File: src/rtl/logic_operand_fetch_if.sv
// ---------------------------------------------------------------------------
// logic_operand_fetch_if
//
// Bundles the three channels of the logic-unit operand fetch stage:
//   - instruction handshake : instr_valid, instr_ready, instr[18:0]
//   - register file port    : rf_raddr, rf_re, rf_rdata
//   - logic unit handshake  : lu_a, lu_b, lu_opcode, lu_rd, lu_valid, lu_ready
//   - status                : illegal (one-cycle pulse)
//
// Modports:
//   master : the operand fetch block itself (drives rf_*, lu_*, instr_ready,
//            illegal; receives instr_*, rf_rdata, lu_ready)
//   slave  : the surrounding environment (issue queue, register file and
//            logic unit seen as one agent)
// ---------------------------------------------------------------------------
interface logic_operand_fetch_if #(
  parameter int DATA_W = 16,
  parameter int REG_AW = 4
);

  // Instruction channel
  logic              instr_valid;
  logic              instr_ready;
  logic [18:0]       instr;

  // Register file read port (synchronous, one cycle read latency)
  logic [REG_AW-1:0] rf_raddr;
  logic              rf_re;
  logic [DATA_W-1:0] rf_rdata;

  // Logic unit channel
  logic [DATA_W-1:0] lu_a;
  logic [DATA_W-1:0] lu_b;
  logic [2:0]        lu_opcode;
  logic [REG_AW-1:0] lu_rd;
  logic              lu_valid;
  logic              lu_ready;

  // Status
  logic              illegal;

  modport master (
    input  instr_valid,
    input  instr,
    input  rf_rdata,
    input  lu_ready,
    output instr_ready,
    output rf_raddr,
    output rf_re,
    output lu_a,
    output lu_b,
    output lu_opcode,
    output lu_rd,
    output lu_valid,
    output illegal
  );

  modport slave (
    output instr_valid,
    output instr,
    output rf_rdata,
    output lu_ready,
    input  instr_ready,
    input  rf_raddr,
    input  rf_re,
    input  lu_a,
    input  lu_b,
    input  lu_opcode,
    input  lu_rd,
    input  lu_valid,
    input  illegal
  );

endinterface

File: src/rtl/logic_operand_fetch.sv
// ---------------------------------------------------------------------------
// logic_operand_fetch
//
// Issue stage in front of the 16-bit logic unit. Accepts one 19-bit
// instruction per handshake, decodes the logic-class major opcode, reads the
// source operands one per cycle through the single synchronous register file
// read port and presents a/b/opcode/rd to the logic unit behind valid/ready.
//
// Instruction layout: [18:15] major, [14:11] rd, [10:7] rs1, [6:3] rs2,
//                     [2:0] reserved (ignored).
// Major opcode 0100/0101/0110/0111 -> lu_opcode AND/OR/XOR/NOT (000..011);
// every other major is illegal: consumed, flagged on `illegal` for one cycle,
// no register file read, lu_* untouched.
//
// Ports:
//   clk  : clock, all state updates on the rising edge
//   rst  : synchronous active-high reset
//   bus  : logic_operand_fetch_if.master (instr_*, rf_*, lu_*, illegal)
//
// Optional feature (macro LOGIC_FETCH_R0_ZERO_EN):
//   when defined, a source operand whose register address is 0 is captured
//   as zero regardless of rf_rdata. Read strobes and timing are unchanged.
//
// Timing from the acceptance edge: lu_valid rises after 3 edges (2 for NOT);
// fetch never overlaps ISSUE, so the issue interval is 5 cycles (4 for NOT).
// The field layout of instr assumes REG_AW == 4.
// ---------------------------------------------------------------------------
module logic_operand_fetch #(
  parameter int DATA_W = 16,
  parameter int REG_AW = 4
) (
  input  logic                   clk,
  input  logic                   rst,
  logic_operand_fetch_if.master  bus
);

  // FSM encoding
  localparam logic [2:0] ST_IDLE  = 3'd0;
  localparam logic [2:0] ST_RD_A  = 3'd1;
  localparam logic [2:0] ST_RD_B  = 3'd2;
  localparam logic [2:0] ST_CAP_B = 3'd3;
  localparam logic [2:0] ST_ISSUE = 3'd4;

  localparam logic [2:0] OP_NOT = 3'b011;

  // -------------------------------------------------------------------------
  // State
  // -------------------------------------------------------------------------
  logic [2:0]        state_q,     state_d;
  logic [REG_AW-1:0] rd_q,        rd_d;
  logic [REG_AW-1:0] rs1_q,       rs1_d;
  logic [REG_AW-1:0] rs2_q,       rs2_d;
  logic [2:0]        op_q,        op_d;

  logic [REG_AW-1:0] rf_raddr_q,  rf_raddr_d;
  logic              rf_re_q,     rf_re_d;
  logic [DATA_W-1:0] lu_a_q,      lu_a_d;
  logic [DATA_W-1:0] lu_b_q,      lu_b_d;
  logic [2:0]        lu_opcode_q, lu_opcode_d;
  logic [REG_AW-1:0] lu_rd_q,     lu_rd_d;
  logic              lu_valid_q,  lu_valid_d;
  logic              illegal_q,   illegal_d;

  // -------------------------------------------------------------------------
  // Decode of the incoming instruction word
  // -------------------------------------------------------------------------
  logic [3:0]        major;
  logic [REG_AW-1:0] f_rd;
  logic [REG_AW-1:0] f_rs1;
  logic [REG_AW-1:0] f_rs2;
  logic              is_logic;
  logic [2:0]        dec_op;
  logic              instr_ready;
  logic              accept;
  logic              unused_reserved;

  assign major  = bus.instr[18:15];
  assign f_rd   = bus.instr[14:11];
  assign f_rs1  = bus.instr[10:7];
  assign f_rs2  = bus.instr[6:3];
  assign unused_reserved = ^bus.instr[2:0];

  // Logic class is exactly 01xx; the low two bits select the operation.
  assign is_logic = (major[3:2] == 2'b01);
  assign dec_op   = {1'b0, major[1:0]};

  // Held low during reset so nothing is accepted on the reset edge.
  assign instr_ready = (state_q == ST_IDLE) && !rst;
  assign accept      = bus.instr_valid && instr_ready;

  // -------------------------------------------------------------------------
  // Operand capture values. rf_rdata always belongs to the read issued one
  // cycle earlier: rs1 while in RD_B, rs2 while in CAP_B.
  // -------------------------------------------------------------------------
  logic [DATA_W-1:0] opa_cap;
  logic [DATA_W-1:0] opb_cap;

`ifdef LOGIC_FETCH_R0_ZERO_EN
  assign opa_cap = (rs1_q == '0) ? '0 : bus.rf_rdata;
  assign opb_cap = (rs2_q == '0) ? '0 : bus.rf_rdata;
`else
  assign opa_cap = bus.rf_rdata;
  assign opb_cap = bus.rf_rdata;
`endif

  // -------------------------------------------------------------------------
  // Next-state logic
  // -------------------------------------------------------------------------
  always_comb begin
    state_d     = state_q;
    rd_d        = rd_q;
    rs1_d       = rs1_q;
    rs2_d       = rs2_q;
    op_d        = op_q;
    rf_raddr_d  = rf_raddr_q;
    rf_re_d     = rf_re_q;
    lu_a_d      = lu_a_q;
    lu_b_d      = lu_b_q;
    lu_opcode_d = lu_opcode_q;
    lu_rd_d     = lu_rd_q;
    lu_valid_d  = lu_valid_q;
    illegal_d   = 1'b0;   // pulse: only ever high for one cycle

    case (state_q)
      ST_IDLE: begin
        if (accept) begin
          if (is_logic) begin
            rd_d       = f_rd;
            rs1_d      = f_rs1;
            rs2_d      = f_rs2;
            op_d       = dec_op;
            rf_raddr_d = f_rs1;
            rf_re_d    = 1'b1;
            state_d    = ST_RD_A;
          end else begin
            // Consumed but not executed; lu_* keep their previous values.
            illegal_d  = 1'b1;
          end
        end
      end

      ST_RD_A: begin
        // RF samples rs1 on this edge; queue the rs2 read unless unary.
        if (op_q == OP_NOT) begin
          rf_re_d    = 1'b0;
        end else begin
          rf_raddr_d = rs2_q;
          rf_re_d    = 1'b1;
        end
        state_d = ST_RD_B;
      end

      ST_RD_B: begin
        lu_a_d      = opa_cap;
        // lu_valid is low here, so the tag and opcode can be loaded early.
        lu_opcode_d = op_q;
        lu_rd_d     = rd_q;
        if (op_q == OP_NOT) begin
          lu_b_d     = '0;
          lu_valid_d = 1'b1;
          state_d    = ST_ISSUE;
        end else begin
          rf_re_d    = 1'b0;
          state_d    = ST_CAP_B;
        end
      end

      ST_CAP_B: begin
        lu_b_d     = opb_cap;
        lu_valid_d = 1'b1;
        state_d    = ST_ISSUE;
      end

      ST_ISSUE: begin
        // lu_valid is always high in this state; ready alone completes it.
        if (bus.lu_ready) begin
          lu_valid_d = 1'b0;
          state_d    = ST_IDLE;
        end
      end

      default: begin
        lu_valid_d = 1'b0;
        rf_re_d    = 1'b0;
        state_d    = ST_IDLE;
      end
    endcase
  end

  // -------------------------------------------------------------------------
  // Registers. Reset discards any in-flight instruction in every state.
  // -------------------------------------------------------------------------
  always_ff @(posedge clk) begin
    if (rst) begin
      state_q     <= ST_IDLE;
      rd_q        <= '0;
      rs1_q       <= '0;
      rs2_q       <= '0;
      op_q        <= '0;
      rf_raddr_q  <= '0;
      rf_re_q     <= 1'b0;
      lu_a_q      <= '0;
      lu_b_q      <= '0;
      lu_opcode_q <= '0;
      lu_rd_q     <= '0;
      lu_valid_q  <= 1'b0;
      illegal_q   <= 1'b0;
    end else begin
      state_q     <= state_d;
      rd_q        <= rd_d;
      rs1_q       <= rs1_d;
      rs2_q       <= rs2_d;
      op_q        <= op_d;
      rf_raddr_q  <= rf_raddr_d;
      rf_re_q     <= rf_re_d;
      lu_a_q      <= lu_a_d;
      lu_b_q      <= lu_b_d;
      lu_opcode_q <= lu_opcode_d;
      lu_rd_q     <= lu_rd_d;
      lu_valid_q  <= lu_valid_d;
      illegal_q   <= illegal_d;
    end
  end

  // -------------------------------------------------------------------------
  // Outputs
  // -------------------------------------------------------------------------
  assign bus.instr_ready = instr_ready;
  assign bus.rf_raddr    = rf_raddr_q;
  assign bus.rf_re       = rf_re_q;
  assign bus.lu_a        = lu_a_q;
  assign bus.lu_b        = lu_b_q;
  assign bus.lu_opcode   = lu_opcode_q;
  assign bus.lu_rd       = lu_rd_q;
  assign bus.lu_valid    = lu_valid_q;
  assign bus.illegal     = illegal_q;

endmodule

File: src/flat_wrapper.sv
// flat-port wrapper written by rule: the top's interface ports become plain ports
module logic_operand_fetch_flat 
#(
  parameter int DATA_W = 16,
  parameter int REG_AW = 4
)
  (clk, rst, bus_instr_valid, bus_instr, bus_rf_rdata, bus_lu_ready, bus_instr_ready, bus_rf_raddr, bus_rf_re, bus_lu_a, bus_lu_b, bus_lu_opcode, bus_lu_rd, bus_lu_valid, bus_illegal);
  logic_operand_fetch_if #(.DATA_W(DATA_W), .REG_AW(REG_AW)) bus_i ();
  input  logic clk;
  input  logic rst;
  input wire logic [$bits(bus_i.instr_valid)-1:0] bus_instr_valid;
  input wire logic [$bits(bus_i.instr)-1:0] bus_instr;
  input wire logic [$bits(bus_i.rf_rdata)-1:0] bus_rf_rdata;
  input wire logic [$bits(bus_i.lu_ready)-1:0] bus_lu_ready;
  output wire logic [$bits(bus_i.instr_ready)-1:0] bus_instr_ready;
  output wire logic [$bits(bus_i.rf_raddr)-1:0] bus_rf_raddr;
  output wire logic [$bits(bus_i.rf_re)-1:0] bus_rf_re;
  output wire logic [$bits(bus_i.lu_a)-1:0] bus_lu_a;
  output wire logic [$bits(bus_i.lu_b)-1:0] bus_lu_b;
  output wire logic [$bits(bus_i.lu_opcode)-1:0] bus_lu_opcode;
  output wire logic [$bits(bus_i.lu_rd)-1:0] bus_lu_rd;
  output wire logic [$bits(bus_i.lu_valid)-1:0] bus_lu_valid;
  output wire logic [$bits(bus_i.illegal)-1:0] bus_illegal;
  assign bus_i.instr_valid = bus_instr_valid;
  assign bus_i.instr = bus_instr;
  assign bus_i.rf_rdata = bus_rf_rdata;
  assign bus_i.lu_ready = bus_lu_ready;
  assign bus_instr_ready = bus_i.instr_ready;
  assign bus_rf_raddr = bus_i.rf_raddr;
  assign bus_rf_re = bus_i.rf_re;
  assign bus_lu_a = bus_i.lu_a;
  assign bus_lu_b = bus_i.lu_b;
  assign bus_lu_opcode = bus_i.lu_opcode;
  assign bus_lu_rd = bus_i.lu_rd;
  assign bus_lu_valid = bus_i.lu_valid;
  assign bus_illegal = bus_i.illegal;
  logic_operand_fetch #(.DATA_W(DATA_W), .REG_AW(REG_AW)) u_core (.clk(clk), .rst(rst), .bus(bus_i));
endmodule
File: config.mk
export PLATFORM = asap7
export DESIGN_NAME = logic_operand_fetch_flat
export DESIGN_NICKNAME = d
export VERILOG_FILES = /design/src/rtl/logic_operand_fetch_if.sv /design/src/rtl/logic_operand_fetch.sv /design/src/flat_wrapper.sv
export SDC_FILE = /design/constraint.sdc
export NUM_CORES = 1
export LEC_CHECK = 0
export BUFFER_PORTS_ARGS = -buffer_cell BUFx2_ASAP7_75t_R
export CORE_MARGIN = 1.5
export CORE_UTILIZATION = 56
export CORNER = TC
export CTS_CLUSTER_DIAMETER = 20
export DETAILED_ROUTE_END_ITERATION = 8
export GPL_TIMING_DRIVEN = 0
export PLACE_DENSITY = 0.86
export SETUP_SLACK_MARGIN = 20.0
export SLEW_MARGIN = 30
export SYNTH_ARGS = -nofsm -noshare
export SYNTH_HDL_FRONTEND = slang
export SYNTH_SLANG_ARGS = --single-unit
File: constraint.sdc
# times in ps, capacitances in fF
create_clock -name clk -period 340 [get_ports clk]
set_input_delay 17 -clock clk [delete_from_list [all_inputs] [get_ports clk]]
set_output_delay 17 -clock clk [all_outputs]
set_load 1 [all_outputs]
==> results.py, run 1 <==
metrics = {
    "global_routing": {
        "overflow": 0,
        "grt_pass1_wl_um": 1290,
        "grt_max_degree": 11,
        "grt_pass1_vias": 2811,
        "gr-usage-all-layers": 0.0822,
    },
    "yosys": {
        "ys_seq_area_frac": 0.474,
        "yosysUniqueCellTypes": 25,
        "synth_warnings": 1,
        "synth_top_area_share": 0.474,
        "async_flop_share": 0,
        "synth-main-ff-cell": "DFFHQNx1",
        "syn-cell-area_sq_um": 35.7,
        "syn_avg_cell_area_sq_um": 0.130,
        "synth_seq_cells": 58,
        "synth_nets": 313,
        "synthTopCellsByCount": "58 x DFFHQNx1, 55 x INVx1, 38 x OA211x2",
        "syn_inst": 274,
        "synthMostInstantiatedCell": "DFFHQNx1",
        "ys_top_cells_by_area": "DFFHQNx1 47%, OA211x2 12%, INVx1 6.7%",
        "synth_top_area_cell": "DFFHQNx1",
    },
    "drt": {
        "dr.pass1.iters": 3,
        "ant_nets": 0,
        "remaining_drc_errors": 0,
        "num_vias": 2921,
        "drtIter0Drc": 75,
        "viasPerCell": 6.25,
        "wire_per_inst_um": 1.75,
        "routed_wl_um": 815,
    },
    "pwr": {
        "pwr_density_cell_nw_per_um2": 11000,
        "p_seq_frac": 0.467,
        "p_total_w": 0.000528,
        "p_sw_frac": 0.261,
        "power.switching_w": 0.000138,
        "clkPwrFrac": 0.284,
        "peakVddDrop_mv": 2.60,
        "power.internal_w": 0.000390,
        "pwr-share-comb": 0.249,
        "p_leak_nw": 46.9,
    },
    "finish": {
        "nNetsFinal": 445,
        "diodes": 0,
        "drive_gt1_frac": 0.577,
        "multi_input_area_sq_um": 14.7,
        "fillCellCount": 302,
        "synthToLayoutAreaGrowth_pct": 33.9,
        "seqCellArea_sq_um": 16.9,
    },
    "clock_network": {
        "postCtsSetupBuffers": 0,
        "clock-sinks": 58,
        "numCtsBuffers": 9,
        "tritoncts": "built",
        "clock_latency_ps": 60,
        "cts.clk_slew.worst_paths_ps": 27,
        "cts_root_buf": "BUFx2",
        "clockBufferDepth": 2,
        "cts_max_level": 3,
    },
    "worst_setup_path": {
        "crit_family": "flip-flops",
        "slowest_delay_ps": 73,
        "worst_setup_path_end_kind": "register",
        "path_class": "register to register",
        "crit_fanout": 10,
        "path_buf_inv": 1,
        "worst_path_max_delay_cell": "DFFHQNx1",
        "cp.required_ps": 395,
        "crit_arrival_ps": 315,
        "path_cells": "OA21x2 -> OR3x1 -> BUFx2 -> AO22x1 -> AND2x2",
        "startpoint_type": "register",
    },
    "sta": {
        "tns_ps": 0,
        "fmax_mhz": 3850,
        "finalCritPeriodShare": 0.764,
        "relSlewSlack": 0.812,
        "fin_skew_ps": 5.45,
        "worst_pin_slew_ps": 60.0,
        "rsz0062_at_grt": "no",
        "final.min_clock_period_ps": 260,
        "finalHoldViolCount": 0,
        "slew_violations": 0,
        "setup_viol": 0,
    },
    "die": {
        "core_area_sq_um": 62.2,
        "die_w_um": 11.0,
        "rows": 29,
        "die-area_sq_um": 121,
        "start_util": 0.574,
        "io_pins": 86,
        "fp.dieH_um": 11.0,
    },
    "place": {
        "dp_hpwl_um": 577,
        "gp_congestion": 0.522,
        "port_buffers": 81,
    },
    "hold_path": {
        "hold_path.class": "input port to register",
    },
    "run": {
        "cap_violations": 0,
    },
    "status": {
        "outcome": "completed",
    },
}
worst reg2reg max path, stage by stage, from the launching register on:
cell and delay [ps]:
DFFHQNx1 73, OA21x2 38, OR3x1 51, BUFx2 42, AO22x1 34, AND2x2 19
through the flow:
stage,instance area [sq um],hold WS [ps],util,setup WS (ps),std cells
2_1_floorplan,35.7,11.7,-,96.9,274
5_1_grt,47.8,0.0587,0.769,72.7,467
3_3_place_gp,43.3,33.7,0.697,88.0,413
3_5_place_dp,43.3,33.6,0.697,86.3,413
6_report,47.8,4.18,0.769,80.2,467
4_1_cts,47.4,0.281,0.762,81.5,461
cells in the final DEF, fill, tap and decap left out:
cell,netlist,layout
AND4x1,2,2
OAI21x1,1,1
DFFHQNx1,58,58
OR2x2,16,16
AND2x2,17,17
INVx1,55,55
AO21x1,1,1
TIELOx1,1,1
BUFx4f,0,1
BUFx3,2,2
OR3x1,5,5
NOR2x1,3,3
NAND2x2,1,1
BUFx2,14,144
AO22x1,16,16
BUFx10,0,4
OA21x2,9,9
OR5x1,1,1
NAND2x1,18,18
AOI21x1,1,1
BUFx6f,3,3
AND3x1,4,4
OR4x1,2,2
AO221x1,4,4
INVx2,1,1
AND5x1,1,1
OA211x2,38,38
layer usage:
| layer | track usage | wire [um] | vias up |
|---|---|---|---|
| M1 | - | - | 1165 |
| M2 | 0.173 | 312 | 1534 |
| M3 | 0.157 | 379 | 160 |
| M4 | 0.0246 | 59 | 62 |
| M5 | 0.0496 | 64 | 0 |
| M6 | 0 | 0 | 0 |
| M7 | 0 | 0 | - |
flip-flops by register name, indices dropped and copies added, names as in the netlist:
| signal | flops |
|---|---|
| u_core.bus.illegal | 1 |
| u_core.bus.lu_a | 16 |
| u_core.bus.lu_b | 16 |
| u_core.bus.lu_opcode | 2 |
| u_core.bus.lu_rd | 4 |
| u_core.bus.lu_valid | 1 |
| u_core.bus.rf_raddr | 4 |
| u_core.bus.rf_re | 1 |
| u_core.op_q | 2 |
| u_core.rd_q | 4 |
| u_core.rs2_q | 4 |
| u_core.state_q | 3 |
power by group through the flow:
stage | clock [W] | combinational (W) | sequential, W
CTS | 0.000151 | 0.000131 | 0.000246
global placement | 0 | 0.000122 | 0.000255
detailed placement | 0 | 0.000123 | 0.000256
global route | 0.000157 | 0.000138 | 0.000247
floorplan | 0 | 0.0000864 | 0.000255
finish | 0.000150 | 0.000131 | 0.000246
worst paths after layout:
| check | startpoint | end | slack, ps | depth (start not counted) |
|---|---|---|---|---|
| hold / removal | bus_instr[11] | u_core.rd_q[0]$_SDFFE_PP0P_ | 4 | 3 |
| setup / recovery | u_core.op_q[0]$_SDFFE_PP0P_ | u_core.bus.lu_b[0]$_SDFFE_PP0P_ | 80 | 5 |
| setup reg to reg | u_core.op_q[0]$_SDFFE_PP0P_ | u_core.bus.lu_b[0]$_SDFFE_PP0P_ | 80 | 5 |
| hold reg to reg | u_core.state_q[2]$_SDFFE_PP0P_ | u_core.state_q[1]$_SDFFE_PP0P_ | 75 | 2 |
cell families after synthesis:
family,after synthesis,share of synthesized area
simple gates,70,0.176
compound gates,70,0.234
flops,58,0.474
buf+inv,75,0.115
other cells,1,0.00122
repair_timing:
item                                    in CTS  in global routing
hold buffers                                34                  6
endpoints found under the setup margin       0                  0
endpoints found under the hold margin       29                  6
gates resized for setup                      0                  0
cell type report:
cell class,count,share of cell area
Multi-Input combinational cell,140,0.306
Clock buffer,14,0.0332
Tie cell,1,0.000915
Buffer,19,0.0342
Timing Repair Buffer,121,0.185
Tap cell,58,0.0354
Sequential cell,58,0.354
Inverter,56,0.0515
Note: power is estimated with default switching activity, not from simulation.
==> inputs of run 2 (changes only) <==
--- a/config.mk
+++ b/config.mk
@@ -7,12 +7,12 @@
 export LEC_CHECK = 0
 export BUFFER_PORTS_ARGS = -buffer_cell BUFx2_ASAP7_75t_R
 export CORE_MARGIN = 1.5
-export CORE_UTILIZATION = 56
+export CORE_UTILIZATION = 47
 export CORNER = TC
 export CTS_CLUSTER_DIAMETER = 20
 export DETAILED_ROUTE_END_ITERATION = 8
 export GPL_TIMING_DRIVEN = 0
-export PLACE_DENSITY = 0.86
+export PLACE_DENSITY = 0.77
 export SETUP_SLACK_MARGIN = 20.0
 export SLEW_MARGIN = 30
 export SYNTH_ARGS = -nofsm -noshare
==> constraint.sdc (replaced) <==
# times in ps, capacitances in fF
create_clock -name clk -period 230 [get_ports clk]
set_input_delay 11.5 -clock clk [delete_from_list [all_inputs] [get_ports clk]]
set_output_delay 11.5 -clock clk [all_outputs]
set_load 1 [all_outputs]
==> run 2 against run 1 <==
Net effect: the flow now finishes with violations (negative setup slack); sequential power up 48%; via count up 2.8%; critical path depth up 1; maximum frequency up 9.8%; combinational power up 83%; cell count up 9.2%; final area up 11%; first-iteration DRC count down 20%; worst setup slack worse by 87 ps; critical path type unchanged; largest power group unchanged; highest routed layer unchanged.
==> results.py, run 2 (same netlist as run 1, synthesis figures left out) <==
metrics = {
    "status": {
        "outcome": "complete, but fails checks",
        "violations": "negative setup slack",
    },
    "place": {
        "gp_congestion": 0.498,
        "place_inst": 417,
        "port_buffers": 81,
        "dp_hpwl_um": 592,
    },
    "clock_network": {
        "clockBufferDepth": 2,
        "tritoncts": "built",
        "clock_latency_ps": 61,
        "numCtsBuffers": 9,
        "clock-sinks": 58,
        "cts_max_level": 3,
        "cts_root_buf": "BUFx2",
        "cts.clk_slew.worst_paths_ps": 31,
    },
    "worst_setup_path": {
        "crit_fanout": 8,
        "cp.required_ps": 280,
        "path_class": "register to register",
        "reg2regPathDepth": 6,
        "worst_setup_path_end_kind": "register",
        "crit_arrival_ps": 286,
        "startpoint_type": "register",
    },
    "global_routing": {
        "grt_pass1_vias": 2895,
        "overflow": 0,
        "grt_pass1_wl_um": 1340,
        "gr-usage-all-layers": 0.0763,
        "grt_max_degree": 11,
    },
    "sta": {
        "final.min_clock_period_ps": 237,
        "relSlewSlack": 0.854,
        "fin_skew_ps": 4.85,
        "finalWorstSetupSlack_ps": -6.66,
        "setup_viol": 14,
        "fmax_mhz": 4230,
        "finalHoldViolCount": 0,
        "slew_violations": 0,
        "rsz0062_at_grt": "yes",
        "worst_pin_slew_ps": 46.9,
        "finalCritPeriodShare": 1.03,
    },
    "drt": {
        "dr.pass1.iters": 4,
        "num_vias": 3002,
        "wire_per_inst_um": 1.73,
        "routed_wl_um": 880,
        "remaining_drc_errors": 0,
        "drtIter0Drc": 60,
        "viasPerCell": 5.89,
        "ant_nets": 0,
    },
    "finish": {
        "utilization": 0.726,
        "synthToLayoutAreaGrowth_pct": 48.0,
        "final_common_cell": "BUFx2",
        "diodes": 0,
        "layout.cells.non_filler": 510,
        "drive_gt1_frac": 0.638,
        "fillCellCount": 371,
        "final_cell_mix": "152 x BUFx2, 58 x DFFHQNx1, 53 x INVx1",
        "nNetsFinal": 482,
    },
    "die": {
        "die-area_sq_um": 137,
        "fp.dieH_um": 11.7,
        "start_util": 0.491,
        "rows": 31,
        "io_pins": 86,
        "core_area_sq_um": 72.8,
        "die_w_um": 11.7,
    },
    "run": {
        "cap_violations": 0,
    },
    "pwr": {
        "p_total_w": 0.000850,
        "p_leak_nw": 56.5,
        "peakVddDrop_mv": 5.98,
        "pwr_density_cell_nw_per_um2": 16100,
    },
    "hold_path": {
        "worstHoldPathCells": 4,
        "hold_path.class": "input port to register",
    },
}
[run 2: cell count changes in the layout (fill, tap and decap cells not counted), sizes merged]
| cell | change |
|---|---|
| BUF | +37 |
| INV | +2 |
[run 2: power by group]
part	internal, W	switching, W
Sequential	0.000352	0.0000120
Clock	0.000134	0.000113
Combinational	0.000140	0.000100
[run 2: timing repair]
item,in CTS,in global routing
resized for setup,19,16
setup endpoints to repair,54,54
hold buffers,45,10
pin swaps,7,6
setup buffers,14,7
hold endpoints to repair,31,10
gates cloned,1,0
[run 2: metal layers]
layer  part of all wire  up-vias  GRT usage  routed length (um)
M4                0.083       59     0.0231                  73
M5                0.065        0     0.0383                  57
M3                 0.48      175      0.153                 421
M7                    0        -          0                   0
M6                    0        0          0                   0
M2                 0.37     1527      0.158                 327
M1                    -     1241          -                   -
[run 2: final cells by class]
type	count	area, sq um	share of cell area
timing repair buffer	158	12.4	0.234
tie	1	0.0437	0.000828
tap	62	1.81	0.0342
clock buffer	14	1.69	0.0320
sequential	58	16.9	0.320
clock inverter	2	0.146	0.00276
multi-input combinational	140	15.1	0.285
buffer	19	2.32	0.0439
inverter	56	2.49	0.0472
[run 2: worst max-delay path, stage by stage, from the launching register on]
cell and delay, ps:
DFFHQNx1 72, INVx2 22, OR5x1 45, BUFx6f 25, BUFx12f 21, NAND2x1 9
OA211x2 28
[run 2: path summary, 6_finish.rpt]
path                                        start                              end  slack (ps)
setup / recovery   u_core.state_q[0]$_SDFFE_PP0P_     u_core.rs2_q[0]$_SDFFE_PP0P_          -7
hold / removal                    bus_rf_rdata[9]  u_core.bus.lu_b[9]$_SDFFE_PP0P_           4
setup reg to reg   u_core.state_q[0]$_SDFFE_PP0P_     u_core.rs2_q[0]$_SDFFE_PP0P_          -7
hold reg to reg   u_core.bus.lu_a[9]$_SDFFE_PP0P_  u_core.bus.lu_a[9]$_SDFFE_PP0P_          75
[run 2: metrics by stage]
step	hold WS, ps	cell area (sq um)	setup WS [ps]	TNS (ps)
floorplan	6.21	35.9	-10.6	-100
global placement	28.4	43.6	-18.5	-353
detailed placement	28.7	43.6	-19.0	-349
CTS	0.135	50.9	0.396	0
global route	1.11	52.9	-8.42	-95.5
finish	3.80	52.9	-6.66	-54.5
==> inputs of run 3 (changes only) <==
--- a/config.mk
+++ b/config.mk
@@ -12,7 +12,7 @@
 export CTS_CLUSTER_DIAMETER = 20
 export DETAILED_ROUTE_END_ITERATION = 8
 export GPL_TIMING_DRIVEN = 0
-export PLACE_DENSITY = 0.77
+export PLACE_DENSITY_LB_ADDON = 0.05
 export SETUP_SLACK_MARGIN = 20.0
 export SLEW_MARGIN = 30
 export SYNTH_ARGS = -nofsm -noshare
==> run 3 against run 2 <==
Net effect: the flow still finishes with violations (negative setup slack); critical endpoint is now u_core.rd_q[3]$_SDFFE_PP0P_; clock skew up 0.72 ps; wire length down 5.2%; largest power group unchanged; combinational power shrank 2%.
==> results.py, run 3 (same netlist as run 1, synthesis figures left out) <==
metrics = {
    "finish": {
        "final_cell_mix": "145 x BUFx2, 58 x DFFHQNx1, 53 x INVx1",
        "synthToLayoutAreaGrowth_pct": 45.8,
        "final_common_cell": "BUFx2",
        "nNetsFinal": 476,
        "layout.cells.non_filler": 502,
        "diodes": 0,
        "fillCellCount": 392,
        "drive_gt1_frac": 0.648,
        "utilization": 0.715,
    },
    "clock_network": {
        "tritoncts": "built",
        "clock_latency_ps": 61,
        "clockBufferDepth": 2,
        "cts.clk_slew.worst_paths_ps": 30,
        "numCtsBuffers": 9,
        "clock-sinks": 58,
        "cts_root_buf": "BUFx2",
        "cts_max_level": 3,
    },
    "place": {
        "gp_congestion": 0.527,
        "dp_hpwl_um": 578,
        "dp_worst_setup_slack_ps": -20.0,
        "port_buffers": 81,
        "place_inst": 417,
    },
    "pwr": {
        "p_leak_nw": 56.1,
        "power.internal_w": 0.000582,
        "power.switching_w": 0.000215,
        "peakVddDrop_mv": 3.49,
        "p_sw_frac": 0.270,
        "p_seq_frac": 0.457,
        "pwr-share-comb": 0.295,
        "clkPwrFrac": 0.248,
        "pwr_density_cell_nw_per_um2": 15300,
    },
    "drt": {
        "dr.pass1.iters": 2,
        "remaining_drc_errors": 0,
        "ant_nets": 0,
        "wire_per_inst_um": 1.66,
        "viasPerCell": 5.87,
        "drtIter0Drc": 46,
        "num_vias": 2949,
        "routed_wl_um": 834,
    },
    "sta": {
        "relSlewSlack": 0.852,
        "rsz0062_at_grt": "yes",
        "finalHoldViolCount": 0,
        "finalCritPeriodShare": 1.01,
        "hold_slack_ps": 3.81,
        "slew_violations": 0,
        "worst_pin_slew_ps": 47.5,
        "tns_ps": -11.2,
        "final.min_clock_period_ps": 233,
        "fin_skew_ps": 5.57,
        "setup_viol": 9,
        "finalWorstSetupSlack_ps": -2.60,
        "fmax_mhz": 4300,
    },
    "die": {
        "io_pins": 86,
        "core_area_sq_um": 72.8,
        "rows": 31,
        "fp.dieH_um": 11.7,
        "die_w_um": 11.7,
        "start_util": 0.491,
        "die-area_sq_um": 137,
    },
    "global_routing": {
        "grt_pass1_vias": 2870,
        "grt_pass1_wl_um": 1290,
        "grt_max_degree": 11,
        "gr-usage-all-layers": 0.0729,
        "overflow": 0,
    },
    "hold_path": {
        "hold_path_end": "u_core.bus.lu_b[9]$_SDFFE_PP0P_",
        "hold_path.class": "input port to register",
        "worstHoldPathCells": 4,
        "min-delay-start": "bus_rf_rdata[9]",
    },
    "worst_setup_path": {
        "path_class": "register to register",
        "path_cells": "BUFx6f -> NAND2x2 -> OR5x1 -> BUFx6f -> BUFx6f -> NAND2x1 -> OA211x2",
        "cp_common_cell": "BUFx6f",
        "worst_setup_path_end_kind": "register",
        "r2r_start": "u_core.state_q[2]$_SDFFE_PP0P_",
        "cp.required_ps": 279,
        "reg2reg_slack_ps": -3,
        "reg2regPathDepth": 7,
        "crit_family": "buffers and inverters",
        "startpoint_type": "register",
        "crit_arrival_ps": 281,
        "r2r-end": "u_core.rd_q[3]$_SDFFE_PP0P_",
        "crit_path_start": "u_core.state_q[2]$_SDFFE_PP0P_",
        "crit_fanout": 8,
        "path_buf_inv": 3,
        "worst_path_max_delay_cell": "DFFHQNx1",
        "slowest_delay_ps": 58,
    },
    "run": {
        "cap_violations": 0,
    },
    "status": {
        "violations": "negative setup slack",
        "outcome": "complete, but fails checks",
    },
}
-- run 3: what timing repair did --
item,in CTS,in global routing
gates resized for setup,17,29
hold endpoints to repair,29,5
cloned,1,2
setup buffers,10,9
pin swaps,21,8
hold buffers,44,5
setup endpoints to repair,54,48
-- run 3: per-stage QoR --
stage | total power [W] | instance area (sq um)
6_report | 0.000797 | 52.1
2_1_floorplan | 0.000508 | 35.9
5_1_grt | 0.000823 | 52.1
4_1_cts | 0.000780 | 49.7
3_3_place_gp | 0.000562 | 43.6
3_5_place_dp | 0.000563 | 43.6
-- run 3: cell type report --
class                   count  area (sq um)  area share
multi-input cells         140          15.2       0.291
plain buffers              19          2.32      0.0445
repair buffers            152          11.9       0.229
tie cells                   1        0.0437    0.000840
clock inverters             1        0.0729     0.00140
inverters                  56          2.49      0.0479
well taps                  62          1.81      0.0347
flip-flops and latches     58          16.9       0.325
clock buffers              13          1.30      0.0249
-- run 3: worst max path at each step --
stage,depth (start not counted),to,slack [ps]
4_1_cts,7,u_core.rs2_q[0]$_SDFFE_PP0P_,-3
5_1_grt,7,u_core.rd_q[3]$_SDFFE_PP0P_,-7
3_3_place_gp,7,u_core.op_q[0]$_SDFFE_PP0P_,-19
3_5_place_dp,7,u_core.rd_q[1]$_SDFFE_PP0P_,-20
6_report,7,u_core.rd_q[3]$_SDFFE_PP0P_,-3
2_1_floorplan,7,u_core.op_q[1]$_SDFFE_PP0P_,-11
-- run 3: power groups by stage --
stage / logic [W] / clock network (W) / registers, W
floorplan: 0.000131 / 0 / 0.000377
global placement: 0.000185 / 0 / 0.000378
detailed placement: 0.000185 / 0 / 0.000378
CTS: 0.000216 / 0.000201 / 0.000364
global route: 0.000248 / 0.000209 / 0.000365
finish: 0.000235 / 0.000198 / 0.000364
-- run 3: layer usage --
layer	up-vias	wire length, um	GRT usage
M2	1511	339	0.155
M5	0	44	0.0304
M4	55	70	0.0269
M1	1227	-	-
M6	0	0	0
M3	156	380	0.144
M7	-	0	0
-- run 3: tightest hold or removal path, stage by stage --
cell and delay (ps):
BUFx2 15, BUFx2 18, AO22x1 20, AND2x2 18
